<file path="config.mk">
export PLATFORM = ihp-sg13g2
export DESIGN_NAME = truth_table_capture
export DESIGN_NICKNAME = d
export VERILOG_FILES = /design/src/rtl/truth_table_capture.sv
export SDC_FILE = /design/constraint.sdc
export NUM_CORES = 1
export LEC_CHECK = 0
export BUFFER_PORTS_ARGS = -buffer_cell sg13g2_buf_4
export CORE_MARGIN = 22
export CORE_UTILIZATION = 50
export DETAILED_ROUTE_END_ITERATION = 8
export PLACE_DENSITY = 0.75
export SYNTH_ARGS = -nofsm -noshare
export SYNTH_HDL_FRONTEND = slang
export SYNTH_SLANG_ARGS = --single-unit
</file>
<file path="constraint.sdc">
create_clock -name i_clk -period 1.7 [get_ports i_clk]
set_input_delay 0.51 -clock i_clk [delete_from_list [all_inputs] [get_ports i_clk]]
set_output_delay 0.51 -clock i_clk [all_outputs]
set_load 0.02 [all_outputs]
</file>
<file path="src/rtl/truth_table_capture.sv">
// ---------------------------------------------------------------------------
// truth_table_capture
//
// Sequential capture engine for small combinational function blocks (FUTs).
// The engine sweeps every input code through the FUT, samples its single-bit
// output after a programmable settle time, and builds the full truth table.
// It then compares the table against an expected minterm mask and streams the
// indices of all set minterms, in ascending order, over a valid/ready
// handshake.
//
// Parameters
//   N_IN    number of FUT inputs; the truth table is 2**N_IN bits wide
//   SETTLE  cycles o_stim is held before i_y is sampled (1..15)
//
// Ports
//   i_clk       rising-edge clock
//   i_rst       synchronous active-high reset
//   i_start     begin a capture; honoured only while idle
//   i_exp_mask  expected truth table (bit i = FUT output for code i),
//               latched on an accepted start
//   o_stim      input code driven to the FUT (MSB = FUT input A)
//   i_y         FUT output, combinational function of o_stim
//   o_busy      high whenever a capture is in progress
//   o_done      one-cycle pulse at the end of a capture
//   o_table     captured truth table, held until the next start
//   o_match     o_table equals the latched mask; valid from o_done on
//   o_m_valid   minterm index valid
//   i_m_ready   consumer accepts the index
//   o_m_index   current minterm index
//   o_m_last    no higher set minterm remains after this one
// ---------------------------------------------------------------------------
module truth_table_capture #(
  parameter int N_IN   = 4,
  parameter int SETTLE = 1
) (
  input  logic                   i_clk,
  input  logic                   i_rst,
  input  logic                   i_start,
  input  logic [(1<<N_IN)-1:0]   i_exp_mask,
  output logic [N_IN-1:0]        o_stim,
  input  logic                   i_y,
  output logic                   o_busy,
  output logic                   o_done,
  output logic [(1<<N_IN)-1:0]   o_table,
  output logic                   o_match,
  output logic                   o_m_valid,
  input  logic                   i_m_ready,
  output logic [N_IN-1:0]        o_m_index,
  output logic                   o_m_last
);

  localparam int TW = 1 << N_IN;

  localparam logic [2:0] S_IDLE   = 3'd0;
  localparam logic [2:0] S_APPLY  = 3'd1;
  localparam logic [2:0] S_SAMPLE = 3'd2;
  localparam logic [2:0] S_SCAN   = 3'd3;
  localparam logic [2:0] S_FIN    = 3'd4;

  localparam logic [3:0]      SETTLE_LAST = 4'(SETTLE - 1);
  localparam logic [N_IN-1:0] CODE_MAX    = {N_IN{1'b1}};
  localparam logic [N_IN-1:0] IDX_ONE     = {{(N_IN-1){1'b0}}, 1'b1};
  localparam logic [N_IN:0]   SHAMT_ONE   = {{N_IN{1'b0}}, 1'b1};

  // Architectural state
  logic [2:0]      r_state;
  logic [N_IN-1:0] r_stim;
  logic [3:0]      r_settle_cnt;
  logic [TW-1:0]   r_table;
  logic [TW-1:0]   r_exp_mask;
  logic [N_IN-1:0] r_scan_idx;
  logic            r_match;
  logic            r_done;
  logic            r_busy;
  logic            r_m_valid;
  logic [N_IN-1:0] r_m_index;
  logic            r_m_last;

  // Next-state values
  logic [2:0]      w_state_nxt;
  logic [N_IN-1:0] w_stim_nxt;
  logic [3:0]      w_settle_nxt;
  logic [TW-1:0]   w_table_nxt;
  logic [TW-1:0]   w_exp_nxt;
  logic [N_IN-1:0] w_scan_nxt;
  logic            w_match_nxt;
  logic            w_done_nxt;
  logic            w_step_done;

  // Next values of the stream and status outputs
  logic            w_busy_nxt;
  logic            w_m_valid_nxt;
  logic [N_IN-1:0] w_m_index_nxt;
  logic            w_m_last_nxt;
  logic [N_IN:0]   w_shamt;
  logic [TW-1:0]   w_above;

  // Sequencer: sweep the codes, then scan the captured table
  always_comb begin
    w_state_nxt  = r_state;
    w_stim_nxt   = r_stim;
    w_settle_nxt = r_settle_cnt;
    w_table_nxt  = r_table;
    w_exp_nxt    = r_exp_mask;
    w_scan_nxt   = r_scan_idx;
    w_match_nxt  = r_match;
    w_done_nxt   = 1'b0;
    w_step_done  = 1'b0;

    case (r_state)
      S_IDLE: begin
        if (i_start) begin
          w_exp_nxt    = i_exp_mask;
          w_table_nxt  = {TW{1'b0}};
          w_match_nxt  = 1'b0;
          w_stim_nxt   = {N_IN{1'b0}};
          w_settle_nxt = 4'd0;
          w_state_nxt  = S_APPLY;
        end else begin
          w_state_nxt  = S_IDLE;
        end
      end

      S_APPLY: begin
        w_settle_nxt = r_settle_cnt + 4'd1;
        if (r_settle_cnt == SETTLE_LAST) begin
          w_state_nxt = S_SAMPLE;
        end else begin
          w_state_nxt = S_APPLY;
        end
      end

      S_SAMPLE: begin
        w_table_nxt[r_stim] = i_y;
        // The last code leaves stim parked at all-ones until the next start.
        if (r_stim == CODE_MAX) begin
          w_scan_nxt  = {N_IN{1'b0}};
          w_state_nxt = S_SCAN;
        end else begin
          w_stim_nxt   = r_stim + IDX_ONE;
          w_settle_nxt = 4'd0;
          w_state_nxt  = S_APPLY;
        end
      end

      S_SCAN: begin
        // r_m_valid mirrors r_table[r_scan_idx]; a clear bit never waits.
        w_step_done = ~r_m_valid | i_m_ready;
        if (w_step_done) begin
          if (r_scan_idx == CODE_MAX) begin
            w_state_nxt = S_FIN;
          end else begin
            w_scan_nxt  = r_scan_idx + IDX_ONE;
            w_state_nxt = S_SCAN;
          end
        end else begin
          w_state_nxt = S_SCAN;
        end
      end

      S_FIN: begin
        w_done_nxt  = 1'b1;
        w_match_nxt = (r_table == r_exp_mask);
        w_state_nxt = S_IDLE;
      end

      default: begin
        w_state_nxt = S_IDLE;
      end
    endcase
  end

  // Output values computed from next state so every output is a flop
  always_comb begin
    w_busy_nxt = (w_state_nxt != S_IDLE);
    if (w_state_nxt == S_SCAN) begin
      w_m_valid_nxt = w_table_nxt[w_scan_nxt];
      w_m_index_nxt = w_scan_nxt;
    end else begin
      w_m_valid_nxt = 1'b0;
      w_m_index_nxt = {N_IN{1'b0}};
    end
    // One extra bit so the shift past the top index yields an empty table.
    w_shamt      = {1'b0, w_scan_nxt} + SHAMT_ONE;
    w_above      = w_table_nxt >> w_shamt;
    w_m_last_nxt = w_m_valid_nxt & (w_above == {TW{1'b0}});
  end

  // State and output registers with synchronous reset
  always_ff @(posedge i_clk) begin
    if (i_rst) begin
      r_state      <= S_IDLE;
      r_stim       <= {N_IN{1'b0}};
      r_settle_cnt <= 4'd0;
      r_table      <= {TW{1'b0}};
      r_exp_mask   <= {TW{1'b0}};
      r_scan_idx   <= {N_IN{1'b0}};
      r_match      <= 1'b0;
      r_done       <= 1'b0;
      r_busy       <= 1'b0;
      r_m_valid    <= 1'b0;
      r_m_index    <= {N_IN{1'b0}};
      r_m_last     <= 1'b0;
    end else begin
      r_state      <= w_state_nxt;
      r_stim       <= w_stim_nxt;
      r_settle_cnt <= w_settle_nxt;
      r_table      <= w_table_nxt;
      r_exp_mask   <= w_exp_nxt;
      r_scan_idx   <= w_scan_nxt;
      r_match      <= w_match_nxt;
      r_done       <= w_done_nxt;
      r_busy       <= w_busy_nxt;
      r_m_valid    <= w_m_valid_nxt;
      r_m_index    <= w_m_index_nxt;
      r_m_last     <= w_m_last_nxt;
    end
  end

  assign o_stim    = r_stim;
  assign o_busy    = r_busy;
  assign o_done    = r_done;
  assign o_table   = r_table;
  assign o_match   = r_match;
  assign o_m_valid = r_m_valid;
  assign o_m_index = r_m_index;
  assign o_m_last  = r_m_last;

endmodule

</file>
==> summary.md, run 1 <==
| Metric | Value |
|---|---|
| Clock skew | `4.87 ps` |
| Core area | `0.0124 mm^2` |
| Most common cell after layout, fill and taps aside | `buf_1` |
| Share of cells above drive strength 1 | `0.160` |
| Max rail drop VDD | `3850 uV` |
| Clock-pin slew on the worst setup and hold paths | `50 ps` |
| Largest net degree at the start of global routing | `9` |
| Fin area | `0.00818 mm^2` |
| Initial antenna violation count | `0` |
| Total power divided by cell area | `326 mW/mm^2` |
| Sequential standard cell area | `0.00275 mm^2` |
| Pre-CTS setup slack | `-290 ps` |
| Failing checks | `setup timing` |
| Final setup fails | `1` |
| F_max | `577 MHz` |
| Initial Utilization | `0.520` |
| Bufs and invs on worst path | `2` |
| Metal3 global-route usage | `0.122` |
| IO Pins | `50` |
| Worst-Margin Slew | `291 ps` |
| Root buffer cell | `buf_4` |
| Cell repeated most along the worst path | `a221oi_1` |
| Fin worst setup slack | `-31.9 ps` |
| Area leader, netlist | `dfrbpq_1` |
| Placer Congestion | `0.508` |
| Reg2reg end | `o_m_last` |
| CTS buffer count | `9` |
| Slowest cell on the critical path | `a221oi_1` |
| Most frequent cells in the layout | `buf_1 (90), nand2_1 (66), buf_4 (59)` |
| GRT Metal2 Usage | `0.195` |
| Port Buffers | `49` |
| Synth unique cells | `38` |
| Final Hold Vio Count | `0` |
| CP cell instances | `buf_8 -> nor2b_2 -> a22oi_1 -> buf_2 -> a221oi_1 -> mux2_2 -> a21oi_2 -> or3_1 -> a221oi_1 -> nand4_1 -> a21oi_1` |
| Yosys warnings | `1` |
| Final #Nets | `636` |
| Clock Tree Buf Depth | `2` |
| Row Count | `29` |
| Crit share post-route | `1.02` |
| Die Wd | `158 um` |
| Via count | `3,403` |
| CTS H-tree lvls | `3` |
| Register area share after synthesis | `0.425` |
| WP depth | `11` |
| Maxcap violations | `0` |
| Synthesized area per cell | `15.2 um^2` |
| HP Class | `reg -> reg` |
| Power, Total | `2670 uW` |
| Critical path arrival | `1840 ps` |
| Worst Path Required | `1810 ps` |
| Grt total ovfl | `0` |
| Number of global-route vias before repair | `3,466` |
| Dpl cells | `601` |
| Clk Latency, worst-skew pair | `230 ps` |
| Leak pwr | `0.308 uW` |
| Worst Setup SP | `i_start` |
| Rel. slew slack | `0.884` |
| Detailed placement HPWL | `11.4 mm` |
| Vias/cell | `5.55` |
| Footprint of the multi-input gates | `0.00321 mm^2` |
| Tap cells | `0` |
| Reg2reg start | `r_state[1]` |
| Yosys reg bits | `56` |
| Synth-to-layout area growth | `26.7%` |
| Post-synthesis instance total | `426` |
| Critical path's top delay family | `compound AO/OA/AOI/OAI gates` |
| R2R cell count | `11` |
| Placed cell area | `0.00799 mm^2` |
| GRT busiest layer | `Metal2` |
| CTS tree | `done` |
| Global-route wire length before repair | `21.6 mm` |
| Number of fill cells | `641` |
| GRT Metal4 Usage | `0.00320` |
| ANT cells | `0` |
| Chip Height | `158 um` |
| Total track usage | `0.0777` |
| Synth top area share | `0.425` |
| Nature of the critical path endpoint | `flip-flop` |
| Synth Cell Area | `0.00646 mm^2` |
| # DRC | `0` |
| CP Class | `in -> reg` |
| Worst path max stage delay | `180 ps` |
| Max-fanout violation count | `0` |
| Final wirelength | `13.5 mm` |
| Minimum clock period | `1730 ps` |
| Antenna Nets Post-Route | `0` |
| Area contributors post-synth | `dfrbpq_1 (42%), nand2_1 (7.5%), a21oi_1 (5.9%), nor2_1 (4.0%), mux2_1 (3.9%)` |
| Reg2Reg Setup Slack | `-10 ps` |
| Avg WL per Cell | `22.1 um` |
| Critical Path End | `o_m_last` |
| Fin cells | `613` |
| CTS sink count | `56` |
| Hold Slack | `311 ps` |
| Worst-path maximum fanout | `4` |
| Setup crit start kind | `input port` |
| Pre-antenna DRT Iters | `4` |
| Max Slew Vio Count | `0` |
| Drt initial violations | `234` |
| Status | `finished with violations` |
| Die area | `0.0249 mm^2` |
| Unrepaired setup endpoints after global routing | `yes` |
-- kinds of logic (layout without fill, tap and decap cells) --
logic type / after synthesis / count (layout) / synth area share
buffers and inverters: 52 / 184 / 0.0829
and+or+nand+nor: 187 / 187 / 0.249
xor gates and xnor gates: 16 / 16 / 0.0360
AOI/OAI and AO/OA: 97 / 97 / 0.152
DFF: 56 / 56 / 0.425
muxes: 17 / 17 / 0.0542
other: 1 / 56 / 0.00112
-- power by group --
group / total (uW) / internal (uW) / switching [uW]
clock network: 466 / 196 / 270
registers: 1850 / 1830 / 21.7
logic: 350 / 159 / 191
-- worst min path at each step --
| stage | start | to | slack (ps) | cells after the start |
|---|---|---|---|---|
| after CTS | o_match | o_match | 310 | 2 |
| after global routing | r_exp_mask[4] | r_exp_mask[4] | 330 | 2 |
| after detailed placement | o_match | o_match | 300 | 2 |
| final | o_match | o_match | 310 | 2 |
| after floorplan | r_settle_cnt[2] | r_settle_cnt[2] | 280 | 1 |
| after global placement | o_match | o_match | 280 | 2 |
-- repair_timing --
| item | in CTS | in global routing |
|---|---|---|
| hold endpoints to repair | 0 | 0 |
| gates cloned | 0 | 0 |
| resized for setup | 3 | 10 |
| hold buffers | 0 | 0 |
| setup buffers | 0 | 3 |
| pin swaps | 2 | 5 |
| endpoints found under the setup margin | 1 | 2 |
-- registers in the layout (all words and copies together) (netlist names) --
name,cells
o_m_last,1
o_stim,4
o_m_index,4
r_settle_cnt,4
o_match,1
r_exp_mask,16
o_busy,1
r_scan_idx,4
o_done,1
o_m_valid,1
o_table,16
r_state,3
-- area by class of cell --
class	instances	area share
tie	56	0.0497
multi-input combinational	317	0.392
sequential	56	0.336
inverter	17	0.0113
timing repair buffer	158	0.196
clock buffer	9	0.0160
-- synth_stat cells, drive strengths merged --
master / count
and3: 2
nor3: 15
nand3: 7
xnor2: 8
a221oi: 5
a22oi: 11
nand2: 68
or3: 1
or2: 3
mux4: 2
a21oi: 43
buf: 35
nand2b: 9
tiehi: 1
o21ai: 24
nor4: 12
and2: 13
xor2: 8
nor2: 38
nor2b: 10
nand3b: 3
nand4: 4
inv: 17
mux2: 15
or4: 2
a21o: 14
dfrbpq: 56
-- worst min-delay path: stages, from the launching register on --
cell      delay, ps
dfrbpq_1        190
nand2_1          40
a21oi_1          50
-- through the flow --
step           setup TNS, ps  utilization
2_1_floorplan          -71.6            -
3_3_place_gp            -384        0.643
3_5_place_dp            -555        0.643
4_1_cts                -26.0        0.654
5_1_grt                 -107        0.659
6_report               -31.9        0.659
-- per-layer routing --
layer	share of wire	wire (um)	vias to the layer above
Metal4	0.047	631	2
Metal3	0.44	6010	103
Metal5	0.00096	13	-
Metal2	0.51	6890	1480
Metal1	-	-	1818
(Power assumes the default switching activity.)
==> run 2: changes to the inputs <==
--- a/config.mk
+++ b/config.mk
@@ -8,8 +8,10 @@
 export BUFFER_PORTS_ARGS = -buffer_cell sg13g2_buf_4
 export CORE_MARGIN = 22
 export CORE_UTILIZATION = 50
+export CTS_BUF_LIST = sg13g2_buf_8
 export DETAILED_ROUTE_END_ITERATION = 8
 export PLACE_DENSITY = 0.75
+export RECOVER_POWER = 50
 export SYNTH_ARGS = -nofsm -noshare
 export SYNTH_HDL_FRONTEND = slang
 export SYNTH_SLANG_ARGS = --single-unit
==> summary.md, run 2 (same netlist as run 1, synthesis figures left out) <==
| Metric | Value |
|---|---|
| Power, Total | `2910 uW` |
| Max-fanout violation count | `0` |
| IO Pins | `50` |
| Final setup fails | `1` |
| Clock Tree Buf Depth | `2` |
| Cts-stage hold buffer count | `0` |
| Die Wd | `158 um` |
| # DRC | `0` |
| Final Hold Vio Count | `0` |
| Die area | `0.0249 mm^2` |
| Failing checks | `setup timing` |
| Grt total ovfl | `0` |
| Largest net degree at the start of global routing | `9` |
| Max Slew Vio Count | `0` |
| Worst Path Required | `1750 ps` |
| Global-route wire length before repair | `21.7 mm` |
| Number of global-route vias before repair | `3,456` |
| Detailed placement HPWL | `11.4 mm` |
| Minimum clock period | `1780 ps` |
| Metal3 wire length | `6.07 mm` |
| Final #Nets | `638` |
| Port Buffers | `49` |
| Fin worst setup slack | `-84.3 ps` |
| Placer Congestion | `0.508` |
| Most frequent cells in the layout | `buf_1 (120), nand2_1 (66), dfrbpq_1 (56), tiehi (56), a21oi_1 (40)` |
| Pre-CTS setup slack | `-290 ps` |
| Worst Hold Path EP | `o_match` |
| HP Class | `reg -> reg` |
| Clock-pin slew on the worst setup and hold paths | `30 ps` |
| Via count | `3,493` |
| F_max | `560 MHz` |
| Clock skew | `2.20 ps` |
| Critical path arrival | `1840 ps` |
| Clk Latency, worst-skew pair | `180 ps` |
| Core area | `0.0124 mm^2` |
| Metal4 WL | `723 um` |
| Fin cells | `615` |
| Tap cells | `0` |
| Drt initial violations | `314` |
| Cell repeated most along the worst path | `a221oi_1` |
| Reg2reg end | `o_m_last` |
| Worst-Margin Slew | `317 ps` |
| Worst hold path startpoint | `o_match` |
| Reg2reg start | `o_stim[0]` |
| Status | `finished with violations` |
| Metal2 WL | `6.97 mm` |
| Hold Crit Depth | `2` |
| Share of cells above drive strength 1 | `0.104` |
| Total track usage | `0.0788` |
| CP cell instances | `buf_16 -> nor2b_2 -> a22oi_1 -> buf_2 -> a221oi_1 -> mux2_2 -> a21oi_2 -> or3_1 -> a221oi_1 -> nand4_1 -> a21oi_1` |
| Nature of the critical path endpoint | `flip-flop` |
| CP Class | `in -> reg` |
| ANT cells | `0` |
| CTS buffer count | `9` |
| Crit share post-route | `1.05` |
| Final wirelength | `13.8 mm` |
| Most common cell after layout, fill and taps aside | `buf_1` |
| Row Count | `29` |
| Number of fill cells | `658` |
| Unrepaired setup endpoints after global routing | `yes` |
| Worst path max stage delay | `180 ps` |
| Setup crit start kind | `input port` |
| Fin util | `0.652` |
| Reg2Reg Setup Slack | `-30 ps` |
| R2R cell count | `10` |
| Synth-to-layout area growth | `25.4%` |
| Worst-path maximum fanout | `4` |
| Chip Height | `158 um` |
| Total power divided by cell area | `359 mW/mm^2` |
| Root buffer cell | `buf_8` |
| Dpl cells | `601` |
| Slowest cell on the critical path | `a221oi_1` |
| Pre-antenna DRT Iters | `4` |
| Maxcap violations | `0` |
| CTS tree | `done` |
| Vias/cell | `5.68` |
| Max rail drop VDD | `4940 uV` |
| CTS H-tree lvls | `3` |
| Initial Utilization | `0.520` |
| Top layer in use | `Metal5` |
| Leak pwr | `0.309 uW` |
| Hold Slack | `305 ps` |
| Avg WL per Cell | `22.5 um` |
| Rel. slew slack | `0.873` |
| CTS sink count | `56` |
| Initial antenna violation count | `0` |
| Antenna Nets Post-Route | `0` |
==> run 2: what timing repair did <==
action / 4_1_cts / 5_1_grt
gates resized for setup: 1 / 7
cloned: 0 / 0
setup endpoints to repair: 1 / 2
setup buffers: 2 / 3
pin swaps: 8 / 6
==> run 2: worst max-delay path: cells and delay by family <==
| kind | cells | cell delay (ps) |
|---|---|---|
| compound gates | 5 | 630 |
| buf+inv | 2 | 170 |
| mux | 1 | 160 |
| simple gates | 3 | 380 |
==> run 2: layout make-up <==
| type | count | area, um^2 | area share |
|---|---|---|---|
| Inverter | 17 | 92.5 | 0.0114 |
| Timing Repair Buffer | 160 | 1450 | 0.179 |
| Multi-Input combinational cell | 317 | 3190 | 0.394 |
| Tie cell | 56 | 406 | 0.0502 |
| Sequential cell | 56 | 2740 | 0.339 |
| Clock buffer | 9 | 212 | 0.0262 |
==> run 2: where the power goes <==
part           internal (uW)  total [uW]  switching, uW
Sequential              1840        1860           21.4
Combinational            158         352            193
Clock                    390         698            308
==> run 2: layer usage <==
layer,up-vias,global-route usage
Metal5,-,0
Metal4,13,0.00490
Metal3,129,0.121
Metal2,1529,0.199
Metal1,1822,-
==> run 2: per-stage QoR <==
step	setup TNS [ps]	instance area, um^2
2_1_floorplan	-71.6	6870
3_5_place_dp	-555	7990
3_3_place_gp	-384	7990
6_report	-84.3	8100
4_1_cts	-91.5	8220
5_1_grt	-214	8100
==> run 2: how the worst max path moves through the flow <==
stage	from	endpoint	depth (start not counted)
after floorplan	i_m_ready	o_m_last	11
after global placement	i_start	o_m_last	11
after detailed placement	i_start	o_m_last	11
after CTS	i_start	o_m_last	11
after global routing	i_start	o_m_last	11
final	i_start	o_m_last	11
==> run 3: changes to the inputs <==
--- a/config.mk
+++ b/config.mk
@@ -7,10 +7,10 @@
 export LEC_CHECK = 0
 export BUFFER_PORTS_ARGS = -buffer_cell sg13g2_buf_4
 export CORE_MARGIN = 22
-export CORE_UTILIZATION = 50
+export CORE_UTILIZATION = 54
 export CTS_BUF_LIST = sg13g2_buf_8
 export DETAILED_ROUTE_END_ITERATION = 8
-export PLACE_DENSITY = 0.75
+export PLACE_DENSITY = 0.8
 export RECOVER_POWER = 50
 export SYNTH_ARGS = -nofsm -noshare
 export SYNTH_HDL_FRONTEND = slang
==> summary.md, run 3 (same netlist as run 1, synthesis figures left out) <==
| Metric | Value |
|---|---|
| Initial Utilization | `0.560` |
| Cell repeated most along the worst path | `a221oi_1` |
| Final #Nets | `644` |
| Most common cell after layout, fill and taps aside | `buf_1` |
| Worst path max stage delay | `190 ps` |
| Final Hold Vio Count | `0` |
| Final setup fails | `1` |
| Maxcap violations | `0` |
| Initial antenna violation count | `0` |
| Max-fanout violation count | `0` |
| Logic pwr share | `0.127` |
| Clock Tree Buf Depth | `2` |
| Total track usage | `0.0839` |
| Worst Setup SP | `i_y` |
| Synth-to-layout area growth | `27.6%` |
| Max Slew Vio Count | `0` |
| Number of fill cells | `566` |
| Slowest cell on the critical path | `mux2_2` |
| Failing checks | `setup timing` |
| Worst hold path startpoint | `o_match` |
| R2R cell count | `12` |
| Sequential share of power | `0.632` |
| Reg2Reg Setup Slack | `-110 ps` |
| Status | `finished with violations` |
| Row Count | `28` |
| Most frequent cells in the layout | `buf_1 (121), nand2_1 (67), tiehi (56)` |
| Hold Slack | `285 ps` |
| Clock power share | `0.241` |
| Rel. slew slack | `0.866` |
| Clock-pin slew on the worst setup and hold paths | `30 ps` |
| Die area | `0.0235 mm^2` |
| ANT cells | `0` |
| CTS H-tree lvls | `3` |
| Share of cells above drive strength 1 | `0.119` |
| Die Wd | `153 um` |
| Max rail drop VDD | `9060 uV` |
| Vias/cell | `5.83` |
| Drt initial violations | `301` |
| Metal4 WL | `968 um` |
| Pre-antenna DRT Iters | `4` |
| Reg2reg start | `o_stim[2]` |
| Final wirelength | `14.5 mm` |
| Setup crit start kind | `input port` |
| Leak pwr | `0.248 uW` |
| Largest net degree at the start of global routing | `9` |
| Metal3 wire length | `6.16 mm` |
| Clock skew | `6.44 ps` |
| Root buffer cell | `buf_8` |
| Worst-path maximum fanout | `4` |
| Global-route wire length before repair | `22.6 mm` |
| Int Power | `2400 uW` |
| Clk Latency, worst-skew pair | `180 ps` |
| Port Buffers | `49` |
| Placer Congestion | `0.518` |
| Critical path arrival | `1940 ps` |
| Worst-Margin Slew | `336 ps` |
| Nature of the critical path endpoint | `flip-flop` |
| Fin worst setup slack | `-185 ps` |
| Via count | `3,619` |
| Core area | `0.0115 mm^2` |
| Cts-stage hold buffer count | `0` |
| Avg WL per Cell | `23.4 um` |
| Antenna Nets Post-Route | `0` |
| Number of global-route vias before repair | `3,509` |
| HP Class | `reg -> reg` |
| # DRC | `0` |
| CTS buffer count | `9` |
| Critical Path End | `o_m_last` |
| CP cell instances | `buf_4 -> nand2b_1 -> buf_8 -> buf_2 -> nor4_2 -> buf_1 -> a221oi_1 -> mux2_2 -> a21oi_2 -> or3_1 -> a221oi_1 -> nand4_1 -> a21oi_1` |
| IO Pins | `50` |
| Minimum clock period | `1890 ps` |
| CTS sink count | `56` |
| Tap cells | `0` |
| CP Class | `in -> reg` |
| Bufs and invs on worst path | `4` |
| Critical path's top delay family | `compound AO/OA/AOI/OAI gates` |
| Fin util | `0.714` |
| Detailed placement HPWL | `11.5 mm` |
| CTS tree | `done` |
| WP depth | `13` |
| F_max | `530 MHz` |
| Crit share post-route | `1.11` |
| Sw frac | `0.184` |
| Total power divided by cell area | `357 mW/mm^2` |
| Metal2 WL | `7.39 mm` |
| Worst Path Required | `1750 ps` |
| Grt total ovfl | `0` |
| P_sw | `541 uW` |
| Unrepaired setup endpoints after global routing | `yes` |
| Chip Height | `153 um` |
| Reg2reg end | `o_m_last` |
[run 3: layer usage]
layer | vias to the layer above | track usage | part of all wire
Metal1 | 1829 | - | -
Metal2 | 1609 | 0.219 | 0.51
Metal3 | 177 | 0.126 | 0.42
Metal4 | 4 | 0.00117 | 0.067
Metal5 | - | 0 | 0.0012
[run 3: power groups by stage]
stage               registers, uW  clock network (uW)  logic (uW)
detailed placement           1880                   0         344
CTS                          1860                 724         355
global placement             1870                   0         333
global route                 1860                 767         409
floorplan                    1870                   0         224
finish                       1860                 708         375
[run 3: repair_timing]
action,in CTS,in global routing
pin swaps,8,9
gates cloned,0,0
setup buffers,6,6
endpoints found under the setup margin,1,2
gates resized for setup,8,14
[run 3: per-stage QoR]
stage	setup slack [ps]	instance area (um^2)	TNS, ps	power [uW]	cells
global placement	-224	7990	-369	2210	600
detailed placement	-269	7990	-435	2220	600
floorplan	-67.8	6870	-71.6	2090	481
finish	-185	8240	-185	2940	621
global route	-203	8240	-204	3030	621
CTS	-37.5	8310	-37.5	2940	615
[run 3: worst min path at each step]
stage / endpoint / slack, ps / cells after the start
global route: o_match / 320 / 2
floorplan: r_settle_cnt[2] / 280 / 1
CTS: o_match / 290 / 2
finish: o_match / 290 / 2
global placement: o_match / 280 / 2
detailed placement: o_match / 290 / 2
[run 3: area by class of cell]
class	instances	area (um^2)	area share
Clock buffer	9	212	0.0258
Inverter	17	92.5	0.0112
Multi-Input combinational cell	317	3240	0.393
Sequential cell	56	2750	0.333
Tie cell	56	406	0.0493
Timing Repair Buffer	166	1550	0.188
[run 3: worst reg2reg max path, delay by kind of cell, from the launching register on]
family          cells  stage delay, ps
flops               1             180
simple gates        4             490
buf+inv             3             340
mux                 1             190
compound gates      4             470
